## src/rtl/stg1ia_fq.sv

```systemverilog
// Stage-1 instruction-address generator: owns the fetch PC, issues one fetch per cycle
// and queues issued PCs toward stage 2. Optional perf counters under STG1IA_FQ_PERF_EN.
module stg1ia_fq #(
  parameter int                ADDR_W   = 24,
  parameter logic [ADDR_W-1:0] RESET_PC = '0,
  parameter int                PC_STEP  = 1,
  parameter int                DEPTH    = 4
) (
  input  logic              iw_clk,
  input  logic              iw_rst_n,
  input  logic              iw_hold,
  input  logic              iw_redirect,
  input  logic [ADDR_W-1:0] iw_redirect_pc,
  output logic              ow_mem_req,
  output logic [ADDR_W-1:0] ow_mem_addr,
  output logic [ADDR_W-1:0] ow_pc,
  output logic              ow_ia_valid,
  input  logic              iw_id_ready
`ifdef STG1IA_FQ_PERF_EN
  ,
  output logic [31:0]       ow_perf_stall,
  output logic [31:0]       ow_perf_redir
`endif
);

  localparam int                PTR_W = $clog2(DEPTH);
  localparam logic [ADDR_W-1:0] STEP  = ADDR_W'(PC_STEP);
  localparam logic [PTR_W:0]    FULL  = (PTR_W+1)'(DEPTH);

  logic [ADDR_W-1:0] r_pc;
  logic [ADDR_W-1:0] r_mem [DEPTH];
  logic [PTR_W-1:0]  r_head;
  logic [PTR_W-1:0]  r_tail;
  logic [PTR_W:0]    r_count;

  logic w_pop;
  logic w_space;
  logic w_issue;

  // Redirect masks the head so stage 2 never consumes a PC that is being flushed.
  assign ow_ia_valid = (r_count != '0) & ~iw_redirect;
  assign w_pop       = ow_ia_valid & iw_id_ready;
  assign w_space     = (r_count < FULL) | w_pop;
  // Reset gates issue so the fetch request is quiet while the block is held in reset.
  assign w_issue     = iw_rst_n & ~iw_hold & ~iw_redirect & w_space;

  assign ow_mem_req  = w_issue;
  assign ow_mem_addr = r_pc;
  assign ow_pc       = r_mem[r_head];

  always_ff @(posedge iw_clk or negedge iw_rst_n) begin
    // NOTE: state registers use non-blocking assignments so every flop samples pre-edge values.
    if (!iw_rst_n) begin
      r_pc    <= RESET_PC;
      r_head  <= '0;
      r_tail  <= '0;
      r_count <= '0;
    end else if (iw_redirect) begin
      r_pc    <= iw_redirect_pc;
      r_head  <= '0;
      r_tail  <= '0;
      r_count <= '0;
    end else begin
      if (w_issue) begin
        r_pc   <= r_pc + STEP;
        r_tail <= r_tail + PTR_W'(1);
      end
      if (w_pop) begin
        r_head <= r_head + PTR_W'(1);
      end
      case ({w_issue, w_pop})
        2'b10:   r_count <= r_count + (PTR_W+1)'(1);
        2'b01:   r_count <= r_count - (PTR_W+1)'(1);
        default: r_count <= r_count;
      endcase
    end
  end

  always_ff @(posedge iw_clk or negedge iw_rst_n) begin
    // NOTE: the queue storage is reset so the head reads 0 out of reset instead of X.
    if (!iw_rst_n) begin
      for (int i = 0; i < DEPTH; i++) r_mem[i] <= '0;
    end else if (w_issue) begin
      r_mem[r_tail] <= r_pc;
    end
  end

`ifdef STG1IA_FQ_PERF_EN
  logic        w_stall;
  logic [31:0] r_perf_stall;
  logic [31:0] r_perf_redir;

  assign w_stall = ~iw_hold & ~iw_redirect & ~w_space;

  always_ff @(posedge iw_clk or negedge iw_rst_n) begin
    if (!iw_rst_n) begin
      r_perf_stall <= '0;
      r_perf_redir <= '0;
    end else begin
      if (w_stall && r_perf_stall != '1) r_perf_stall <= r_perf_stall + 32'd1;
      if (iw_redirect && r_perf_redir != '1) r_perf_redir <= r_perf_redir + 32'd1;
    end
  end

  assign ow_perf_stall = r_perf_stall;
  assign ow_perf_redir = r_perf_redir;
`endif

endmodule

```

## config.mk

```make
export PLATFORM = ihp-sg13g2
export DESIGN_NAME = stg1ia_fq
export DESIGN_NICKNAME = d
export VERILOG_FILES = /design/src/rtl/stg1ia_fq.sv
export SDC_FILE = /design/constraint.sdc
export NUM_CORES = 1
export LEC_CHECK = 0
export BUFFER_PORTS_ARGS = -buffer_cell sg13g2_buf_2
export CAP_MARGIN = 5
export CELL_PAD_IN_SITES_DETAIL_PLACEMENT = 0
export CELL_PAD_IN_SITES_GLOBAL_PLACEMENT = 1
export CORE_MARGIN = 25
export CORE_UTILIZATION = 45
export CTS_CLUSTER_SIZE = 5
export DETAILED_ROUTE_END_ITERATION = 10
export GPL_TIMING_DRIVEN = 0
export PLACE_DENSITY = 0.72
export SYNTH_ARGS = -nofsm -noshare
export SYNTH_HDL_FRONTEND = slang
export SYNTH_SLANG_ARGS = --single-unit
```

## constraint.sdc

```tcl
create_clock -name iw_clk -period 1.8 [get_ports iw_clk]
set_clock_uncertainty 0.2 [all_clocks]
set_input_delay 0.54 -clock iw_clk [delete_from_list [all_inputs] [get_ports iw_clk]]
set_output_delay 0.54 -clock iw_clk [all_outputs]
set_load 0.01 [all_outputs]
```

==> summary.md, run 1 <==
| Metric | Value |
|---|---|
| Status | `complete, but fails checks` |
| Violated checks | `fanout limit, setup timing` |
| Synth Area per Inst | `23.5 um2` |
| Number of global-route vias before repair | `4769` |
| CP Buf/Inv Count | `3` |
| Num CTS Buffers | `49` |
| P_leak | `760 nW` |
| Global-route wire length before repair | `36200 um` |
| Worst setup EP type | `output port` |
| Ports | `79` |
| YS warnings | `1` |
| Gate Count Post-Synth | `478` |
| Worst-Skew Late Latency | `380 ps` |
| Maximum clock rate | `541 MHz` |
| CP Data Required Time | `1060 ps` |
| Port bufs | `76` |
| Tapcell Cnt | `0` |
| Post-synthesis register bit count | `127` |
| Worst path cell trace | `buf_8 -> buf_16 -> mux4_1 -> buf_2` |
| Synthesized cell area | `11200 um2` |
| Detailed-route via count | `4293` |
| Clock buffer depth | `3` |
| Drt initial violations | `183` |
| Nets | `696` |
| Fin Hold WS | `89.2 ps` |
| Post-DP HPWL | `17800 um` |
| Antenna violations before repair | `0` |
| Final setup fails | `19` |
| CTS tree | `done` |
| Share of layout cells above drive strength 1 | `28.7%` |
| Clock Pin Slew Worst Setup and Hold Paths | `30 ps` |
| Max-cap violation count | `0` |
| Final WL | `24500 um` |
| Minimum clock period | `1850 ps` |
| Pwr dens | `645 nW/um2` |
| Fill count | `1176` |
| Final hold vios | `0` |
| CTS root buffer | `buf_8` |
| Maximum VDD drop | `0.00474 V` |
| Starting Density | `46.1%` |
| Drt first pass iters | `4` |
| Metal3 routed WL | `11400 um` |
| Synth Net Count | `507` |
| Pin slew with the least headroom to its limit | `306 ps` |
| DRT antenna net count | `0` |
| Vias/cell | `6.45` |
| Max-slew violations | `0` |
| Yosys cell types | `31` |
| All-Layer GR Usage | `7.63%` |
| Max-Slew Margin vs Limit | `87.8%` |
| Full die area | `43300 um2` |
| H-tree depth | `5` |
| Place WS | `-822 ps` |
| Setup CP Type | `reg -> out` |
| Pins over their fanout limit | `1` |
| HP Class | `reg -> reg` |
| Drt drc | `0` |
| GR Overflow Total | `0` |
| Die width | `208 um` |
| Worst path max stage delay | `240 ps` |
| Area Overhead vs Synth | `27.4%` |
| Seq/Total Area, Yosys | `55.3%` |
| Antenna cells | `0` |
| Clock sink count | `127` |
| Die Y | `208 um` |
| Metal4 WL | `182 um` |
| Final RePlAce weighted congestion | `0.510` |
| Arr. time, crit path | `1110 ps` |
| Crit share post-route | `103%` |
| Hold buffer count at cts | `0` |
| Wire per inst | `36.8 um` |
| RSZ-0062 raised after global routing | `yes` |
| CP Launch Type | `register` |
| Core area | `24400 um2` |
| Final WS setup | `-49.9 ps` |
| Top Metal Used | `Metal4` |
| Crit path max fanout | `8` |
| Metal2 wire length | `13000 um` |
| CP top delay family | `buffers and inverters` |
| Rows | `41` |
| CP max stage cell | `mux4_1` |
| Largest net degree at the start of global routing | `17` |
-- path summary, 6_finish.rpt --
check	depth (start not counted)	slack [ps]	start	to
max	4	-50	r_head[0]$_DFFE_PN0P_	ow_pc[15]
min	2	90	r_mem[6]$_DFFE_PN0P_	r_mem[6]$_DFFE_PN0P_
max reg2reg	10	110	r_count[2]$_DFFE_PN0P_	r_mem[75]$_DFFE_PN0P_
min reg2reg	2	90	r_mem[6]$_DFFE_PN0P_	r_mem[6]$_DFFE_PN0P_
max in group asynchronous	4	470	iw_rst_n	r_mem[89]$_DFFE_PN0P_
min in group asynchronous	2	300	iw_rst_n	r_mem[1]$_DFFE_PN0P_
-- cells in the mapped netlist, drive strengths merged --
library cell,number,share of area [%]
xnor2,19,2.5
buf,59,5.7
inv,4,0.19
a221oi,2,0.26
mux4,24,8.1
a21oi,4,0.37
nor4,13,1.5
o21ai,26,2.1
and3,5,0.56
nand3,12,0.97
nand2,34,2.2
nor3,7,0.63
or4,1,0.13
nand3b,1,0.11
nand2b,8,0.65
nor2,11,0.74
dfrbpq,127,55
nand4,7,0.68
and2,3,0.24
a22oi,1,0.096
xor2,8,1.0
mux2,96,15
a21o,1,0.11
nor2b,5,0.40
-- area by class of cell --
type | instances | area, um2 | share of cell area (%)
Sequential cell | 127 | 6230 | 43.5
Multi-Input combinational cell | 288 | 4400 | 30.7
Clock buffer | 49 | 1500 | 10.5
Timing Repair Buffer | 141 | 1460 | 10.2
Buffer | 56 | 708 | 4.94
Inverter | 4 | 21.8 | 0.152
Clock inverter | 1 | 5.44 | 0.0380
-- report_power, final --
part	switching (W)	internal [W]
sequential	0.000149	0.00438
combinational	0.000423	0.000586
clock	0.00107	0.00263
total	0.00164	0.00760
-- placed cells by master, fill, tap and decap left out, types with 3 or more instances in the layout --
master and n:
a21oi_1 3, and2_1 3, and3_1 5, buf_1 67
buf_16 22, buf_2 96, buf_4 13, buf_8 48
dfrbpq_1 125, inv_1 5, mux2_1 96, mux4_1 24
nand2_1 33, nand2b_1 7, nand3_1 12, nand4_1 7
nor2_1 9, nor2b_1 5, nor3_1 6, nor4_1 9
nor4_2 4, o21ai_1 26, xnor2_1 19, xor2_1 8
-- metal layers --
metal	track usage, %	vias up
Metal5	0	-
Metal4	0	0
Metal3	13.0	47
Metal2	18.0	2054
Metal1	-	2192
-- logic make-up (layout without fill, tap and decap cells) --
logic type             count (synthesis)  count (layout)  share of synthesized area, %
AO/OA/AOI/OAI                         34              34                          2.94
XOR/XNOR                              27              27                          3.49
buffers and inverters                 63             251                          5.86
flip-flops                           127             127                          55.3
multiplexers                         120             120                          23.6
AND/OR/NAND/NOR                      107             107                          8.76
-- metrics by stage --
stage	power [W]	utilization [%]	setup TNS [ps]	cells	area (um2)
final	0.00925	58.7	-396	666	14300
after global routing	0.00953	58.7	-1410	666	14300
after CTS	0.00928	58.2	-730	658	14200
after detailed placement	0.00553	50.4	-75060	603	12300
after global placement	0.00549	48.9	-276490	554	11900
after floorplan	0.00512	-	0	478	11200
-- tightest hold or removal path, cell delays in order, from the launching register on --
cell	delay [ps]
dfrbpq_1	180
nand2_1	40
o21ai_1	40
-- flip-flops by register name (all words and copies together) (netlist names) --
| signal | count |
|---|---|
| r_tail | 2 |
| r_head | 2 |
| r_count | 3 |
| ow_mem_addr | 24 |
| r_mem | 96 |
-- what timing repair did --
action	4_1_cts	5_1_grt
setup endpoints to repair	113	39
endpoints found under the hold margin	0	0
gates resized for setup	51	10
setup buffers	8	9
gates cloned	0	0
pin swaps	1	2
(Power assumes the default switching activity.)
==> run 2: changes to the inputs <==
- ABC_AREA: default -> 1
- PLACE_DENSITY: 0.72 -> 0.76
==> summary.md, run 2 <==
| Metric | Value |
|---|---|
| CP Data Required Time | `1060 ps` |
| Pins over their fanout limit | `1` |
| Antenna violations before repair | `0` |
| Final RePlAce weighted congestion | `0.513` |
| Die Y | `205 um` |
| CTS tree | `done` |
| Violated checks | `fanout limit, setup timing` |
| Post-route insts no fill | `924` |
| Synth area leader | `dfrbpq_1` |
| Pwr dens | `760 nW/um2` |
| Setup TNS Final | `-10590 ps` |
| Worst setup EP type | `output port` |
| Worst-Skew Late Latency | `370 ps` |
| Vias/cell | `6.50` |
| Placed cells | `816` |
| Wire per inst | `32.9 um` |
| Setup CP Type | `in -> out` |
| Max-slew violations | `0` |
| Internal | `0.00908 W` |
| Full die area | `42200 um2` |
| Drt first pass iters | `4` |
| Final WS setup | `-190 ps` |
| CTS root buffer | `buf_8` |
| Num CTS Buffers | `49` |
| Maximum VDD drop | `0.0129 V` |
| Sw Ratio | `24.1%` |
| Minimum clock period | `1990 ps` |
| Global-route wire length before repair | `44100 um` |
| CP Launch Type | `input pin` |
| Maximum clock rate | `503 MHz` |
| Number of global-route vias before repair | `6079` |
| Post-synth top flop | `dfrbpq_1` |
| Tapcell Cnt | `0` |
| Nets | `952` |
| Rows | `40` |
| Commonest cells after routing, fill and taps aside | `nand2_1, o21ai_1, dfrbpq_1, buf_2, buf_1` |
| P_leak | `629 nW` |
| Share of layout cells above drive strength 1 | `32.5%` |
| Gate Count Post-Synth | `671` |
| Fin Hold WS | `88.5 ps` |
| Final setup fails | `110` |
| Clock Pin Slew Worst Setup and Hold Paths | `20 ps` |
| Flop pwr share | `45.0%` |
| Post-synthesis register bit count | `127` |
| Ports | `79` |
| H-tree depth | `5` |
| Post-DP HPWL | `20900 um` |
| Logic pwr share | `23.9%` |
| YS warnings | `1` |
| Hold buffer count at cts | `0` |
| Drt initial violations | `386` |
| Core area | `23400 um2` |
| Max FFs per register | `96` |
| Power Total | `0.0120 W` |
| Detailed-route via count | `6006` |
| Starting Density | `46.5%` |
| Max-Slew Margin vs Limit | `88.5%` |
| Clk network pwr share | `31.1%` |
| Arr. time, crit path | `1250 ps` |
| Crit path max fanout | `8` |
| Crit share post-route | `111%` |
| Drt drc | `0` |
| Seq/Total Area, Yosys | `57.3%` |
| Port bufs | `78` |
| Max-cap violation count | `0` |
| Fill count | `1074` |
| Synth top area share | `57.3%` |
| Synth Net Count | `700` |
| Largest reg by FF count | `r_mem` |
| Synth Area per Inst | `16.2 um2` |
| Cell with the most instances after synthesis | `nand2_1` |
| Antenna cells | `0` |
| Yosys cell types | `23` |
| Area Overhead vs Synth | `44.9%` |
| Commonest cells in the netlist | `nand2_1, dfrbpq_1, o21ai_1` |
| Synthesized cell area | `10900 um2` |
| RSZ-0062 raised after global routing | `yes` |
| Final hold vios | `0` |
| Pin slew with the least headroom to its limit | `288 ps` |
| HP Class | `reg -> reg` |
| GR Overflow Total | `0` |
| Psw | `0.00288 W` |
| Commonest non-fill, non-tap cell in the layout | `nand2_1` |
| Final WL | `30400 um` |
| DRT antenna net count | `0` |
| Die width | `205 um` |
| Ranking of synthesized cells by area | `dfrbpq_1, nand2_1, o21ai_1, a22oi_1, a21oi_1` |
| Clock buffer depth | `3` |
| Clock sink count | `127` |
| All-Layer GR Usage | `9.39%` |
| Largest net degree at the start of global routing | `17` |
| Status | `complete, but fails checks` |
run 2: changes by cell type in the layout (fill, tap and decap cells not counted), sizes merged, moves of 8 or more:
cell   change
nand2    +136
mux2      -96
inv       +37
nor4      -11
a22oi     +46
o21ai     +97
xor2       -8
buf       +55
a21oi     +50
mux4      -24
run 2: timing repair:
action | CTS | global route
resized for setup | 178 | 83
setup buffers | 44 | 26
pin swaps | 40 | 24
cloned | 0 | 0
endpoints found under the setup margin | 150 | 141
run 2: worst max-delay path: stages:
cell,delay (ps)
buf_16,60
buf_16,70
buf_16,70
nor2b_2,110
o21ai_1,90
nor2_2,90
buf_8,100
buf_16,70
buf_16,60
run 2: kinds of logic after synthesis:
kind of cell              share of synthesized area [%]
AOI/OAI and AO/OA                                  19.6
and+or+nand+nor                                    15.3
DFF                                                57.3
buffers and inverters                              5.68
xor gates and xnor gates                           2.14
run 2: per-stage QoR:
step / utilization, % / instance area (um2) / setup WS, ps
floorplan: - / 10900 / -31.5
global placement: 49.7 / 11600 / -1680
detailed placement: 51.8 / 12100 / -1330
CTS: 65.0 / 15200 / -192
global route: 67.4 / 15700 / -276
finish: 67.4 / 15700 / -190
run 2: power groups by stage:
stage,registers (W),logic [W],clock network [W]
finish,0.00538,0.00286,0.00372
CTS,0.00536,0.00275,0.00372
floorplan,0.00526,0.00107,0
global placement,0.00532,0.00180,0
detailed placement,0.00533,0.00193,0
global route,0.00544,0.00309,0.00387
run 2: final timing paths:
check	startpoint	cells after the start	to	slack, ps
min	r_mem[40]$_DFFE_PN0P_	2	r_mem[40]$_DFFE_PN0P_	90
max	iw_rst_n	9	ow_mem_req	-190
min reg2reg	r_mem[40]$_DFFE_PN0P_	2	r_mem[40]$_DFFE_PN0P_	90
max reg2reg	r_count[2]$_DFFE_PN0P_	17	r_mem[45]$_DFFE_PN0P_	-100
min in group asynchronous	iw_rst_n	3	ow_mem_addr[23]$_DFFE_PN0P_	270
max in group asynchronous	iw_rst_n	4	r_mem[10]$_DFFE_PN0P_	470
run 2: metal layers:
| layer | GRT usage (%) | vias up | wire [um] |
|---|---|---|---|
| Metal3 | 15.2 | 217 | 13600 |
| Metal4 | 0.335 | 4 | 1190 |
| Metal1 | - | 2903 | - |
| Metal2 | 22.8 | 2882 | 15600 |
| Metal5 | 0 | - | 45 |
run 2: cell type report:
cell class | instances | area, um2 | share of cell area [%]
timing repair buffer | 208 | 2790 | 17.7
clock inverter | 1 | 5.44 | 0.0346
buffer | 42 | 662 | 4.21
inverter | 41 | 258 | 1.64
multi-input combinational | 454 | 4280 | 27.2
clock buffer | 51 | 1520 | 9.64
sequential | 127 | 6240 | 39.6
==> run 3: changes to the inputs <==
- CELL_PAD_IN_SITES_DETAIL_PLACEMENT: 0 -> 1
- CELL_PAD_IN_SITES_GLOBAL_PLACEMENT: 1 -> 2
- CORE_UTILIZATION: 45 -> 38
- PLACE_DENSITY: 0.76 -> 0.77
- RECOVER_POWER: default -> 25
==> summary.md, run 3 (same netlist as run 2, synthesis figures left out) <==
| Metric | Value |
|---|---|
| Drt drc | `0` |
| Detailed-route via count | `6004` |
| GR Overflow Total | `0` |
| Worst R2R End | `ow_mem_addr[23]$_DFFE_PN0P_` |
| RSZ-0062 raised after global routing | `yes` |
| Core area | `28000 um2` |
| Area Overhead vs Synth | `41.7%` |
| Max-cap violation count | `0` |
| Antenna violations before repair | `0` |
| Starting Density | `38.8%` |
| Pin slew with the least headroom to its limit | `307 ps` |
| Max-Slew Margin vs Limit | `87.8%` |
| Setup CP Type | `reg -> out` |
| CTS tree | `done` |
| Arr. time, crit path | `1270 ps` |
| R2R Setup Slk | `-120 ps` |
| Clock Pin Slew Worst Setup and Hold Paths | `30 ps` |
| Pins over their fanout limit | `1` |
| Post-DP HPWL | `23300 um` |
| Final WL | `32900 um` |
| P_leak | `832 nW` |
| Maximum clock rate | `499 MHz` |
| Worst setup EP type | `output port` |
| Hold buffer count at cts | `0` |
| Clock sink count | `127` |
| Full die area | `48000 um2` |
| Drt first pass iters | `5` |
| Drt initial violations | `266` |
| Place WS | `-1170 ps` |
| Die width | `219 um` |
| Wire per inst | `35.5 um` |
| Largest net degree at the start of global routing | `17` |
| HP Class | `reg -> reg` |
| Crit path launch | `r_head[0]$_DFFE_PN0P_` |
| Reg2Reg Launch Point | `ow_mem_addr[1]$_DFFE_PN0P_` |
| Violated checks | `fanout limit, setup timing` |
| Largest reg by FF count | `r_mem` |
| Final hold vios | `0` |
| CP Data Required Time | `1060 ps` |
| CP Launch Type | `register` |
| Status | `complete, but fails checks` |
| Final instance area | `15400 um2` |
| Nets | `954` |
| All-Layer GR Usage | `9.04%` |
| H-tree depth | `5` |
| Commonest cells after routing, fill and taps aside | `nand2_1, o21ai_1, dfrbpq_1, buf_2, buf_1` |
| Share of layout cells above drive strength 1 | `31.7%` |
| DRT antenna net count | `0` |
| Tapcell Cnt | `0` |
| Ports | `79` |
| Final setup fails | `55` |
| Crit share post-route | `111%` |
| Worst-Skew Late Latency | `370 ps` |
| Rows | `44` |
| Clock buffer depth | `3` |
| Core Util, Final | `55.0%` |
| Port bufs | `78` |
| Max-slew violations | `0` |
| Antenna cells | `0` |
| Global-route wire length before repair | `48500 um` |
| Placed Instance Area | `12100 um2` |
| Die Y | `219 um` |
| Register-to-Register Path Depth | `15` |
| Maximum VDD drop | `0.0206 V` |
| Fill count | `1802` |
| Num CTS Buffers | `49` |
| Crit path to | `ow_pc[3]` |
| Final WS setup | `-205 ps` |
| Number of global-route vias before repair | `6484` |
| Pwr dens | `773 nW/um2` |
| Vias/cell | `6.48` |
| Max FFs per register | `96` |
| Minimum clock period | `2010 ps` |
| Commonest non-fill, non-tap cell in the layout | `nand2_1` |
| Crit path max fanout | `8` |
| CTS root buffer | `buf_8` |
| Final RePlAce weighted congestion | `0.529` |
==> run 3: worst min-delay path by stage <==
stage,from,end,slack (ps),cells after the start
floorplan,r_mem[24]$_DFFE_PN0P_,r_mem[24]$_DFFE_PN0P_,70,2
global placement,r_mem[34]$_DFFE_PN0P_,r_mem[34]$_DFFE_PN0P_,80,2
detailed placement,r_mem[38]$_DFFE_PN0P_,r_mem[38]$_DFFE_PN0P_,80,2
CTS,r_mem[33]$_DFFE_PN0P_,r_mem[33]$_DFFE_PN0P_,90,2
global route,r_mem[48]$_DFFE_PN0P_,r_mem[48]$_DFFE_PN0P_,100,2
finish,r_mem[32]$_DFFE_PN0P_,r_mem[32]$_DFFE_PN0P_,90,2
==> run 3: power by group <==
group | internal [W] | switching, W
sequential | 0.00500 | 0.000380
combinational | 0.00136 | 0.00142
clock | 0.00264 | 0.00109
==> run 3: stage by stage <==
stage	cells	power, W	setup TNS (ps)	hold slack [ps]
floorplan	671	0.00633	-76.8	68.0
global placement	749	0.00715	-304110	77.5
detailed placement	812	0.00732	-116880	81.1
CTS	912	0.0117	-5810	88.7
global route	926	0.0124	-12300	104
finish	926	0.0119	-4320	88.4
==> run 3: metal layers <==
| metal | track usage [%] | routed length, um |
|---|---|---|
| Metal3 | 14.4 | 14400 |
| Metal2 | 22.6 | 17700 |
| Metal5 | 0 | 20 |
| Metal4 | 0.0732 | 799 |
==> run 3: layout make-up <==
type                            count  area, um2  share of cell area [%]
Timing Repair Buffer              208       2470                    16.0
Buffer                             44        659                    4.28
Sequential cell                   127       6240                    40.5
Inverter                           41        261                    1.70
Clock buffer                       51       1520                    9.86
Clock inverter                      1       5.44                  0.0353
Multi-Input combinational cell    454       4250                    27.6
==> run 3: repair_timing <==
item                       in CTS  in global routing
gates resized for setup       157                 67
pin swaps                      36                 25
hold endpoints to repair        0                  0
setup endpoints to repair     150                141
setup buffers                  52                 27
==> run 3: worst max-delay path, cell delays in order (launching register included) <==
cell and delay, ps:
dfrbpq_2 230, inv_4 60, buf_8 80, buf_16 70, buf_16 70, buf_16 70, nand2_2 40, a22oi_1 130
buf_2 130
